## src/rtl/cpu_pkg.sv

```systemverilog
// Shared CPU constants: reset/trap vectors, the squash instruction and the supervisor bit.
// Also used by the hazard unit and the exception logic in decode.
package cpu_pkg;

    localparam logic [31:0] RESET_PC  = 32'h8000_0000;
    localparam logic [31:0] IRQ_VEC   = 32'h8000_0004;
    localparam logic [31:0] EXC_VEC   = 32'h8000_0008;
    localparam logic [31:0] NOP_WORD  = 32'h0000_0000;
    localparam int unsigned SUPER_BIT = 31;

    // Sequential successor: the supervisor bit is kept, the low 31 bits wrap.
    function automatic logic [31:0] seq_pc_of(input logic [31:0] pc);
        return {pc[SUPER_BIT], pc[SUPER_BIT-1:0] + 31'd4};
    endfunction

endpackage

```

## src/rtl/pc_next_sel.sv

```systemverilog
// Next-PC priority mux for the fetch stage: exception > interrupt > redirect > stall > sequential.
// Also produces the IF/ID squash control and the EPC update.
module pc_next_sel
    import cpu_pkg::*;
#(
    parameter logic [31:0] IRQ_VEC = cpu_pkg::IRQ_VEC,
    parameter logic [31:0] EXC_VEC = cpu_pkg::EXC_VEC
) (
    input  logic [31:0] pc,
    input  logic        stall,
    input  logic        flush,
    input  logic        redirect_valid,
    input  logic [31:0] redirect_pc,
    input  logic        irq_req,
    input  logic        exc_req,
    input  logic [31:0] exc_epc,
    output logic [31:0] next_pc,
    output logic [31:0] seq_pc,
    output logic        if_id_squash,
    output logic        epc_load,
    output logic [31:0] epc_next,
    output logic        irq_ok
);

    logic [31:0] aligned_target;

    always_comb begin
        seq_pc         = seq_pc_of(pc);
        aligned_target = {redirect_pc[31:2], 2'b00};
        // Interrupts are masked in supervisor mode and yield to a simultaneous exception.
        irq_ok         = irq_req && !pc[SUPER_BIT] && !exc_req;
        next_pc        = seq_pc;
        epc_load       = 1'b0;
        epc_next       = pc;

        if (exc_req) begin
            next_pc  = EXC_VEC;
            epc_load = 1'b1;
            epc_next = exc_epc;
        end else if (irq_ok) begin
            next_pc  = IRQ_VEC;
            epc_load = 1'b1;
            epc_next = redirect_valid ? aligned_target : pc;
        end else if (redirect_valid) begin
            next_pc = aligned_target;
        end else if (stall) begin
            next_pc = pc;
        end

        if_id_squash = exc_req || irq_ok || redirect_valid || flush;
    end

endmodule

```

## src/rtl/fetch_stage.sv

```systemverilog
// Instruction-fetch stage: PC register, ROM address, IF/ID pipeline register and EPC capture.
// Redirects reach imem_addr one cycle later and the target word lands in IF/ID one cycle after that.
module fetch_stage
    import cpu_pkg::*;
#(
    parameter logic [31:0] RESET_PC = cpu_pkg::RESET_PC,
    parameter logic [31:0] IRQ_VEC  = cpu_pkg::IRQ_VEC,
    parameter logic [31:0] EXC_VEC  = cpu_pkg::EXC_VEC,
    parameter logic [31:0] NOP_WORD = cpu_pkg::NOP_WORD
) (
    input  logic        clk,
    input  logic        reset,
    input  logic        stall,
    input  logic        flush,
    input  logic        redirect_valid,
    input  logic [31:0] redirect_pc,
    input  logic        irq_req,
    input  logic        exc_req,
    input  logic [31:0] exc_epc,
    output logic [31:0] imem_addr,
    input  logic [31:0] imem_data,
    output logic [31:0] if_id_instr,
    output logic [31:0] if_id_pc_plus4,
    output logic        if_id_valid,
    output logic [31:0] epc,
    output logic        irq_taken
);

    logic [31:0] pc;
    logic [31:0] next_pc;
    logic [31:0] seq_pc;
    logic        if_id_squash;
    logic        epc_load;
    logic [31:0] epc_next;
    logic        irq_ok;

    pc_next_sel #(
        .IRQ_VEC(IRQ_VEC),
        .EXC_VEC(EXC_VEC)
    ) u_pc_next_sel (
        .pc            (pc),
        .stall         (stall),
        .flush         (flush),
        .redirect_valid(redirect_valid),
        .redirect_pc   (redirect_pc),
        .irq_req       (irq_req),
        .exc_req       (exc_req),
        .exc_epc       (exc_epc),
        .next_pc       (next_pc),
        .seq_pc        (seq_pc),
        .if_id_squash  (if_id_squash),
        .epc_load      (epc_load),
        .epc_next      (epc_next),
        .irq_ok        (irq_ok)
    );

    assign imem_addr = pc;

    always_ff @(posedge clk) begin
        if (reset) begin
            pc             <= RESET_PC;
            if_id_instr    <= NOP_WORD;
            if_id_pc_plus4 <= 32'h0000_0000;
            if_id_valid    <= 1'b0;
            epc            <= 32'h0000_0000;
            irq_taken      <= 1'b0;
        end else begin
            pc        <= next_pc;
            irq_taken <= irq_ok;
            if (epc_load) begin
                epc <= epc_next;
            end
            // A squash wins over stall so a flushed slot never re-issues the held word.
            if (if_id_squash) begin
                if_id_instr    <= NOP_WORD;
                if_id_pc_plus4 <= seq_pc;
                if_id_valid    <= 1'b0;
            end else if (!stall) begin
                if_id_instr    <= imem_data;
                if_id_pc_plus4 <= seq_pc;
                if_id_valid    <= 1'b1;
            end
        end
    end

endmodule

```

## config.mk

```make
export PLATFORM = ihp-sg13g2
export DESIGN_NAME = fetch_stage
export DESIGN_NICKNAME = d
export VERILOG_FILES = /design/src/rtl/cpu_pkg.sv /design/src/rtl/pc_next_sel.sv /design/src/rtl/fetch_stage.sv
export SDC_FILE = /design/constraint.sdc
export NUM_CORES = 1
export LEC_CHECK = 0
export BUFFER_PORTS_ARGS = -buffer_cell sg13g2_buf_2
export CORE_MARGIN = 20
export CORE_UTILIZATION = 30
export DETAILED_ROUTE_END_ITERATION = 16
export HOLD_SLACK_MARGIN = 0.12
export PLACE_DENSITY_LB_ADDON = 0.12
export SLEW_MARGIN = 40
export SYNTH_ARGS = -nofsm -noshare
export SYNTH_HDL_FRONTEND = slang
export SYNTH_HIERARCHICAL = 1
export SYNTH_SLANG_ARGS = --single-unit
```

## constraint.sdc

```tcl
create_clock -name clk -period 1.9 [get_ports clk]
set_input_delay 0.285 -clock clk [delete_from_list [all_inputs] [get_ports clk]]
set_output_delay 0.285 -clock clk [all_outputs]
set_load 0.1 [all_outputs]
```

==> out/metrics.cfg, run 1 <==
[synthesis]
ys_seq_area_share_pct=45.98
synth.most_common_cell=dfrbpq_1
syn_area_mm2=0.01385
yosysTopAreaCell=dfrbpq_1
syn_avg_cell_area_um2=15.53
synth_ff_type=dfrbpq_1
synthTopCellsByArea=dfrbpq_1 (46%), a21oi_1 (8.1%), nor2b_1 (8.1%), nand2_1 (6.6%), nand2b_1 (4.7%)
synthCells=892
yosys_warnings=4
synth_seq_cells=130
synth_commonest_cells=dfrbpq_1 (130), nand2_1 (125), a21oi_1 (123), nor2b_1 (123), nand2b_1 (72)
synth_cell_types=33
yosys.area.top_type_share_pct=45.98

[sta]
timing.hold.ws_ns=0.1722
post-route-period-util_pct=84.75
worst_pin_slew_ns=0.3155
finalHoldViolCount=0
rsz0062_at_grt=false
max_clock_freq_ghz=0.6211
worst_slew_margin_rel_pct=87.42
setup_viol=0
period_needed_ns=1.610
drv_fanout=1
fin_skew_ns=0.008113
maxSlewViolCount=0
fin_setup_tns_ns=0

[placed_design]
post-dp-hpwl_mm=29.07
io_buffers=230
place.gp.congestion=0.5672

[clock_network]
h-tree-depth=5
cts_resized=0
cts_buffers=49
path_clk_slew_ns=0.03
cts_root_buf=buf_8
clock_path_buffers=3
cts_tree=done
cts_sinks=130
post-cts-setup-buffer-count=0
clkLatencyLatePin_ns=0.37

[drt]
dr.first_iter.drc_count=184
drtAntennaViolNets=0
dr.pass1.iters=4
drc=0
via_count=6961
wire_per_inst_um=26.46
totalWireLength_mm=35.96
viasPerCell=5.122

[die]
die_x_um=254.9
taps=0
initial_core_util_pct=30.49
chipHeight_um=254.9
pin_count=233
core_mm2=0.04542
die_area_mm2=0.06495
num_rows=56

[pwr]
clockPowerShare_pct=43.0
p_int_mw=6.597
power.density_mw_per_mm2=437.6
p_sw_mw=1.641
p_comb_share_pct=10.3
p_sw_share_pct=19.92
p_leak_nw=1756
irDropWorstVdd_uv=7650
seq_power_share_pct=46.7

[worst_hold_path]
hold_path.class=primary input to register

[global_route]
grt_util_all_layers_pct=7.265
grt_max_degree=17
first_global_vias=7462
antenna_found_initial=0
grt_pass1_wl_mm=52.89
grt.overflow.total=0

[critical_path]
end_kind=register
required_ns=2.14
arrival_ns=1.85
cp_max_fo=6
start_kind=register
path_class=register to register

[finish]
diodes=0
final_layout_size_suffix_gt1_share_pct=22.22
nets=1462
syn2layout_area_growth_pct=35.96

[job]
max_cap_viol_count=0

[outcome]
violations=max-fanout violations
status=finished with violations

## logic make-up (layout without fill, tap and decap cells)
group,Yosys count,count (layout),share of synthesized area [%]
AOI/OAI and AO/OA,178,178,11.74
xor gates and xnor gates,51,51,5.345
buffers and inverters,92,430,7.022
DFF,130,130,45.98
muxes,33,33,4.323
other,1,130,0.05240
and+or+nand+nor,407,407,25.53
## power by group through the flow
| stage | Clock, mW | Sequential (mW) | Combinational [mW] |
|---|---|---|---|
| 6_report | 3.54 | 3.85 | 0.846 |
| 3_3_place_gp | 0 | 3.88 | 0.811 |
| 3_5_place_dp | 0 | 3.88 | 0.810 |
| 4_1_cts | 3.62 | 3.85 | 0.853 |
| 2_1_floorplan | 0 | 4.14 | 0.324 |
| 5_1_grt | 3.76 | 3.86 | 0.915 |
## cell usage in the layout (no fill, tap or decap), drive strengths merged, types with 12 or more instances in the layout
| master | instances |
|---|---|
| nor2 | 21 |
| nand2 | 126 |
| o21ai | 52 |
| tiehi | 130 |
| a21oi | 123 |
| nand2b | 72 |
| xnor2 | 38 |
| buf | 386 |
| nor2b | 126 |
| inv | 12 |
| nand3 | 14 |
| xor2 | 13 |
| dlygate4sd3 | 32 |
| dfrbpq | 130 |
| nor3 | 19 |
| mux2 | 33 |
## final timing paths
path	cells after the start	to	from	slack (ns)
worst max-delay path	7	imem_addr[29]	imem_addr[12]	0.29
worst min-delay path	4	imem_addr[6]	redirect_pc[6]	0.17
worst min register to register	2	if_id_instr[31]	if_id_instr[31]	0.29
worst max register to register	7	imem_addr[29]	imem_addr[12]	0.29
## stage by stage
stage	worst slack (ns)	power (mW)	util (%)	cells	instance area, µm²
after floorplan	0.05956	4.465	-	1021	14790
after global placement	0.3288	4.689	36.97	1276	16790
after detailed placement	0.2943	4.689	36.97	1276	16790
after CTS	0.2787	8.325	41.46	1359	18830
after global routing	0.1029	8.535	41.46	1359	18830
final	0.2898	8.240	41.46	1359	18830
## metal layers
layer | vias to the layer above | GRT usage [%] | wire (µm)
Metal2 | 3071 | 15.60 | 17050
Metal3 | 58 | 13.55 | 18370
Metal1 | 3832 | - | -
Metal5 | - | 0 | 0
Metal4 | 0 | 0.05354 | 537
## layout make-up
| cell class | count | area, µm² |
|---|---|---|
| Clock buffer | 49 | 1504 |
| Fill cell | 2925 | 26590 |
| Sequential cell | 130 | 6369 |
| Inverter | 10 | 56.25 |
| Timing Repair Buffer | 369 | 3446 |
| Clock inverter | 2 | 10.89 |
| Multi-Input combinational cell | 669 | 6501 |
| Tie cell | 130 | 943.5 |
## critical path, cell delays in order, from the launching register on
cell and delay [ns]:
dfrbpq_1 0.24, nand4_1 0.18, buf_1 0.15, or4_1 0.36
nor3_2 0.22, a21oi_1 0.11, nor3_1 0.12, nor2b_1 0.11
## state kept, by name, summed over array words and instances (netlist names)
| signal | flops |
|---|---|
| if_id_instr | 32 |
| irq_taken | 1 |
| epc | 32 |
| if_id_pc_plus4 | 32 |
| imem_addr | 32 |
| if_id_valid | 1 |
## repair_timing
item	CTS	global route
endpoints found under the setup margin	0	0
endpoints found under the hold margin	32	0
hold buffers	32	0
(Power assumes the default switching activity.)
==> inputs of run 2 (changes only) <==
==> constraint.sdc (replaced) <==
create_clock -name clk -period 1.3 [get_ports clk]
set_input_delay 0.195 -clock clk [delete_from_list [all_inputs] [get_ports clk]]
set_output_delay 0.195 -clock clk [all_outputs]
set_load 0.1 [all_outputs]
==> out/metrics.cfg, run 2 (same netlist as run 1, synthesis figures left out) <==
[clock_network]
path_clk_slew_ns=0.03  ; about the same
clock_path_buffers=3  ; unchanged
h-tree-depth=5  ; unchanged
cts_buffers=49  ; unchanged
clkLatencyLatePin_ns=0.37  ; about the same
cts_sinks=130  ; unchanged
cts_tree=done  ; unchanged
cts_root_buf=buf_8  ; unchanged

[pwr]
p_int_mw=9.857  ; was 6.597 mW
p_sw_mw=2.525  ; was 1.641 mW
irDropWorstVdd_uv=23820  ; was 7650 µV
p_comb_share_pct=11.7  ; was 10.3%
p_sw_share_pct=20.39  ; was 19.92%
clockPowerShare_pct=43.0  ; about the same
finalPower_mw=12.38  ; was 8.240 mW
seq_power_share_pct=45.3  ; was 46.7%
power.density_mw_per_mm2=583.8  ; was 437.6 mW/mm²
p_leak_nw=1646  ; was 1756 nW

[finish]
final_common_cell=buf_2  ; unchanged
nets=1593  ; was 1462
syn2layout_area_growth_pct=53.16  ; was 35.96%
final_layout_size_suffix_gt1_share_pct=30.64  ; was 22.22%
mostFrequentLayoutCells=buf_2 (257), buf_1 (135), tiehi (130)  ; was buf_2 (241), dfrbpq_1 (130), tiehi (130)
diodes=0  ; unchanged
finalInstanceArea_mm2=0.02121  ; was 0.01883 mm²

[sta]
rsz0062_at_grt=true  ; was false
setup_viol=31  ; was 0
worst_pin_slew_ns=0.2377  ; was 0.3155 ns
timing.hold.ws_ns=0.1370  ; was 0.1722 ns
drv_fanout=1  ; unchanged
fin_skew_ns=0.008722  ; was 0.008113 ns
fin_setup_tns_ns=-3.706  ; was 0 ns
fin_ws_ns=-0.2551  ; was 0.2898 ns
finalHoldViolCount=0  ; unchanged
max_clock_freq_ghz=0.6431  ; was 0.6211 GHz
period_needed_ns=1.555  ; was 1.610 ns
post-route-period-util_pct=119.6  ; was 84.75%
maxSlewViolCount=0  ; unchanged
worst_slew_margin_rel_pct=90.52  ; was 87.42%

[global_route]
grt_pass1_wl_mm=57.48  ; was 52.89 mm
antenna_found_initial=0  ; unchanged
grt_util_all_layers_pct=7.938  ; was 7.265%
grt_max_degree=17  ; unchanged
first_global_vias=8016  ; was 7462
grt.overflow.total=0  ; unchanged

[critical_path]
start_kind=register  ; unchanged
cp_max_fo=3  ; was 6
ff2ff_path_depth=10  ; was 7
end_kind=register  ; unchanged
required_ns=1.56  ; was 2.14 ns
path_class=register to register  ; unchanged
arrival_ns=1.81  ; was 1.85 ns

[drt]
viasPerCell=4.945  ; was 5.122
via_count=7408  ; was 6961
wire_per_inst_um=26.19  ; was 26.46 µm
dr.first_iter.drc_count=257  ; was 184
drtAntennaViolNets=0  ; unchanged
dr.pass1.iters=4  ; unchanged
drc=0  ; unchanged
totalWireLength_mm=39.24  ; was 35.96 mm

[placed_design]
place.gp.congestion=0.5408  ; was 0.5672
place_area_mm2=0.01776  ; was 0.01679 mm²
io_buffers=230  ; unchanged
post-dp-hpwl_mm=31.03  ; was 29.07 mm

[worst_hold_path]
holdPathStages=4  ; unchanged
hold_path.class=primary input to register  ; unchanged

[die]
num_rows=56  ; unchanged
die_x_um=254.9  ; unchanged
die_area_mm2=0.06495  ; unchanged
chipHeight_um=254.9  ; unchanged
core_mm2=0.04542  ; unchanged
pin_count=233  ; unchanged
initial_core_util_pct=30.49  ; unchanged
taps=0  ; unchanged

[outcome]
violations=max-fanout violations, negative setup slack  ; was max-fanout violations
status=finished with violations  ; unchanged

[job]
max_cap_viol_count=0  ; unchanged

run 2: cell count changes in the layout (fill, tap and decap cells not counted), sizes merged:
cell	previous run	this run
buf	386	471
dlygate4sd3	32	86
run 2: worst paths after layout:
check	end	from	slack [ns]
min reg2reg	if_id_instr[31]	if_id_instr[31]	0.29
max	if_id_pc_plus4[30]	imem_addr[12]	-0.26
max reg2reg	if_id_pc_plus4[30]	imem_addr[12]	-0.26
min	imem_addr[2]	redirect_pc[2]	0.14
run 2: worst max-delay path, cell delays in order, from the launching register on:
cell and delay (ns):
dfrbpq_2 0.18, nand4_1 0.18, buf_2 0.13, or4_1 0.22, buf_4 0.11, nor4_2 0.15
buf_1 0.12, nand2b_1 0.07, xnor2_1 0.07, nor2b_1 0.11, mux2_1 0.10
run 2: per-layer routing:
metal	up-vias	global-route usage (%)	wire, µm	share of wire [%]
Metal1	4104	-	-	-
Metal2	3248	17.99	19560	50
Metal3	56	14.12	19220	49
Metal4	0	0	460	1.2
Metal5	-	0	0	0
run 2: what timing repair did:
action | 4_1_cts | 5_1_grt
hold buffers | 86 | 0
pin swaps | 5 | 19
resized for setup | 15 | 62
endpoints found under the setup margin | 44 | 76
endpoints found under the hold margin | 86 | 0
setup buffers | 3 | 9
run 2: through the flow:
step	worst slack [ns]	utilization, %	instances
floorplan	-0.3420	-	1021
global placement	-0.2039	39.10	1341
detailed placement	-0.1967	39.10	1341
CTS	-0.1873	45.87	1489
global route	-0.3358	46.70	1498
finish	-0.2551	46.70	1498
run 2: layout make-up:
class	instances	area (µm²)
clock buffer	57	1562
clock inverter	2	10.89
fill	2797	24210
inverter	10	59.88
multi-input combinational	669	6982
sequential	130	6416
tie	130	943.5
timing repair buffer	500	5238
run 2: power groups by stage:
| stage | Sequential, mW | Combinational [mW] | Clock, mW |
|---|---|---|---|
| 6_report | 5.61 | 1.45 | 5.32 |
| 5_1_grt | 5.62 | 1.56 | 5.64 |
| 4_1_cts | 5.61 | 1.44 | 5.42 |
| 3_5_place_dp | 5.66 | 1.27 | 0 |
| 3_3_place_gp | 5.66 | 1.27 | 0 |
| 2_1_floorplan | 6.07 | 0.503 | 0 |
==> inputs of run 3 (changes only) <==
--- a/config.mk
+++ b/config.mk
@@ -5,9 +5,11 @@
 export SDC_FILE = /design/constraint.sdc
 export NUM_CORES = 1
 export LEC_CHECK = 0
+export ABC_AREA = 1
 export BUFFER_PORTS_ARGS = -buffer_cell sg13g2_buf_2
 export CORE_MARGIN = 20
 export CORE_UTILIZATION = 30
+export CTS_BUF_LIST = sg13g2_buf_2 sg13g2_buf_4 sg13g2_buf_8
 export DETAILED_ROUTE_END_ITERATION = 16
 export HOLD_SLACK_MARGIN = 0.12
 export PLACE_DENSITY_LB_ADDON = 0.12
==> out/metrics.cfg, run 3 <==
[outcome]
status=finished with violations  ; unchanged
violations=max-fanout violations, negative setup slack  ; unchanged

[die]
chipHeight_um=251.1  ; was 254.9 µm
pin_count=233  ; unchanged
initial_core_util_pct=30.52  ; was 30.49%
core_mm2=0.04381  ; was 0.04542 mm²
num_rows=55  ; was 56
taps=0  ; unchanged
die_area_mm2=0.06306  ; was 0.06495 mm²
die_x_um=251.1  ; was 254.9 µm

[critical_path]
endpoint=imem_addr[29]  ; was if_id_pc_plus4[30]
cpMostUsedCell=nor3_2
end_kind=register  ; unchanged
arrival_ns=2.47  ; was 1.81 ns
start_kind=register  ; unchanged
cp_max_fo=6  ; was 3
r2r_slack_ns=-0.99  ; was -0.26 ns
r2r-end=imem_addr[29]  ; was if_id_pc_plus4[30]
required_ns=1.48  ; was 1.56 ns
r2r_start=imem_addr[2]  ; was imem_addr[12]
path_cells=nand3_1, nor3_2, nand4_1, nor3_2, nand4_1, buf_2, nor3_2, nand4_1, buf_2, nor3_2, nand4_1, buf_2, nor3_2, buf_8, nand2_2, nand2_1, nand2_2, o21ai_1, nand2_1, nor2b_1  ; was nand4_1, buf_2, or4_1, buf_4, nor4_2, buf_1, nand2b_1, xnor2_1, nor2b_1, mux2_1
ff2ff_path_depth=20  ; was 10
cp_slowest_stage_delay_ns=0.18  ; was 0.22 ns
path_class=register to register  ; unchanged
critPathSlowestCell=dfrbpq_2  ; was or4_1
worstSetupStartpoint=imem_addr[2]  ; was imem_addr[12]

[drt]
wl_metal3_mm=17.89  ; was 19.22 mm
dr.pass1.iters=4  ; unchanged
via_count=7517  ; was 7408
drtAntennaViolNets=0  ; unchanged
totalWireLength_mm=38.15  ; was 39.24 mm
viasPerCell=4.955  ; was 4.945
dr.first_iter.drc_count=286  ; was 257
wl_metal2_mm=19.65  ; was 19.56 mm
dr_wl_metal4_um=608  ; was 460 µm
drc=0  ; unchanged
wire_per_inst_um=25.15  ; was 26.19 µm

[placed_design]
place.gp.congestion=0.5242  ; was 0.5408
place_area_mm2=0.01763  ; was 0.01776 mm²
io_buffers=230  ; unchanged
dp_slack_ns=-0.9882  ; was -0.1967 ns
post-dp-hpwl_mm=30.44  ; was 31.03 mm

[synthesis]
synthTopCellsByArea=dfrbpq_1 (48%), nand2_1 (11%), a21oi_1 (8.3%), inv_1 (5.4%), nor2b_1 (4.9%)  ; was dfrbpq_1 (46%), a21oi_1 (8.1%), nor2b_1 (8.1%), nand2_1 (6.6%), nand2b_1 (4.7%)
yosys.area.top_type_share_pct=47.63  ; was 45.98%
syn_area_mm2=0.01337  ; was 0.01385 mm²
yosys_warnings=4  ; unchanged
synth.most_common_cell=nand2_1  ; was dfrbpq_1
synth_cell_types=27  ; was 33
synth_seq_cells=130  ; unchanged
synth_commonest_cells=nand2_1 (203), inv_1 (133), dfrbpq_1 (130)  ; was dfrbpq_1 (130), nand2_1 (125), a21oi_1 (123), nor2b_1 (123), nand2b_1 (72)
synth_ff_type=dfrbpq_1  ; unchanged
yosysTopAreaCell=dfrbpq_1  ; unchanged
synthCells=947  ; was 892
ys_seq_area_share_pct=47.63  ; was 45.98%
syn_avg_cell_area_um2=14.12  ; was 15.53 µm²

[pwr]
p_comb_share_pct=14.2  ; was 11.7%
p_sw_mw=2.573  ; was 2.525 mW
p_sw_share_pct=22.32  ; was 20.39%
seq_power_share_pct=49.1  ; was 45.3%
p_int_mw=8.952  ; was 9.857 mW
clockPowerShare_pct=36.7  ; was 43.0%
power.density_mw_per_mm2=576.1  ; was 583.8 mW/mm²
irDropWorstVdd_uv=15850  ; was 23820 µV
p_leak_nw=1597  ; was 1646 nW
finalPower_mw=11.53  ; was 12.38 mW

[clock_network]
cts_tree=done  ; unchanged
cts_root_buf=buf_8  ; unchanged
cts_sinks=130  ; unchanged
cts_buffers=49  ; unchanged
clkLatencyLatePin_ns=0.30  ; was 0.37 ns
path_clk_slew_ns=0.03  ; about the same
h-tree-depth=5  ; unchanged
clock_path_buffers=3  ; unchanged

[global_route]
grt_util_all_layers_pct=7.910  ; was 7.938%
grt_max_degree=17  ; unchanged
antenna_found_initial=0  ; unchanged
first_global_vias=8067  ; was 8016
grt.overflow.total=0  ; unchanged
grt_pass1_wl_mm=56.30  ; was 57.48 mm

[sta]
fin_ws_ns=-0.9856  ; was -0.2551 ns
finalHoldViolCount=0  ; unchanged
fin_setup_tns_ns=-23.76  ; was -3.706 ns
rsz0062_at_grt=true  ; unchanged
maxSlewViolCount=0  ; unchanged
worst_pin_slew_ns=0.2480  ; was 0.2377 ns
post-route-period-util_pct=175.8  ; was 119.6%
max_clock_freq_ghz=0.4375  ; was 0.6431 GHz
fin_skew_ns=0.006107  ; was 0.008722 ns
drv_fanout=1  ; unchanged
period_needed_ns=2.286  ; was 1.555 ns
setup_viol=43  ; was 31
worst_slew_margin_rel_pct=90.11  ; was 90.52%

[finish]
diodes=0  ; unchanged
final_layout_size_suffix_gt1_share_pct=32.50  ; was 30.64%
final_common_cell=buf_2  ; unchanged
nets=1617  ; was 1593
syn2layout_area_growth_pct=49.62  ; was 53.16%
finalInstanceArea_mm2=0.02001  ; was 0.02121 mm²
final_util_pct=45.67  ; was 46.70%
mostFrequentLayoutCells=buf_2 (268), nand2_1 (162), tiehi (130)  ; was buf_2 (257), buf_1 (135), tiehi (130)

[worst_hold_path]
hold_path.class=primary input to register  ; unchanged
min_from=exc_epc[1]  ; was redirect_pc[2]

[job]
max_cap_viol_count=0  ; unchanged

## run 3: how the worst min path moves through the flow
stage                     cells after the start  slack, ns              end
after global placement                        2       0.28  if_id_instr[31]
after global routing                          5       0.13          epc[28]
after CTS                                     5       0.13           epc[0]
after detailed placement                      2       0.29  if_id_instr[31]
final                                         5       0.16           epc[1]
after floorplan                               2       0.30   if_id_instr[0]
## run 3: final cells by class
cell class,instances,area (µm²)
tie cells,130,943.5
inverters,135,765.7
flip-flops and latches,130,6379
repair buffers,453,4719
clock buffers,52,1183
fillers,2783,23800
multi-input cells,615,6006
clock inverters,2,10.89
## run 3: metal layers
| metal | vias to the layer above | GRT usage, % | part of all wire, % |
|---|---|---|---|
| Metal2 | 3316 | 18.55 | 52 |
| Metal4 | 0 | 0 | 1.6 |
| Metal5 | - | 0 | 0 |
| Metal3 | 89 | 13.57 | 47 |
| Metal1 | 4112 | - | - |
## run 3: logic make-up (layout without fill, tap and decap cells)
family / count (synthesis) / in the layout / share of synthesized area [%]
simple gates: 351 / 351 / 22.58
compound gates: 250 / 250 / 18.12
buf+inv: 201 / 642 / 10.10
flops: 130 / 130 / 47.63
xor+xnor: 14 / 14 / 1.520
other cells: 1 / 130 / 0.05428
## run 3: worst max-delay path, delay by kind of cell (launching register included)
| family | cells | cell delay, ns |
|---|---|---|
| simple gates | 15 | 1.46 |
| compound gates | 1 | 0.10 |
| flops | 1 | 0.18 |
| buf+inv | 4 | 0.44 |
## run 3: repair_timing
item | in CTS | in global routing
hold buffers | 33 | 2
pin swaps | 8 | 30
resized for setup | 13 | 76
setup endpoints to repair | 41 | 65
endpoints found under the hold margin | 34 | 2
setup buffers | 9 | 21
## run 3: per-stage QoR
| stage | std cells | hold WS (ns) |
|---|---|---|
| after floorplan | 1076 | 0.3008 |
| after global placement | 1404 | 0.2848 |
| after detailed placement | 1404 | 0.2875 |
| after CTS | 1497 | 0.1301 |
| after global routing | 1517 | 0.1263 |
| final | 1517 | 0.1605 |
## run 3: power groups by stage
stage / registers, mW / clock network [mW] / logic (mW)
finish: 5.66 / 4.23 / 1.63
global route: 5.67 / 4.51 / 1.76
CTS: 5.66 / 4.30 / 1.60
detailed placement: 5.70 / 0 / 1.53
global placement: 5.70 / 0 / 1.53
floorplan: 6.23 / 0 / 0.524
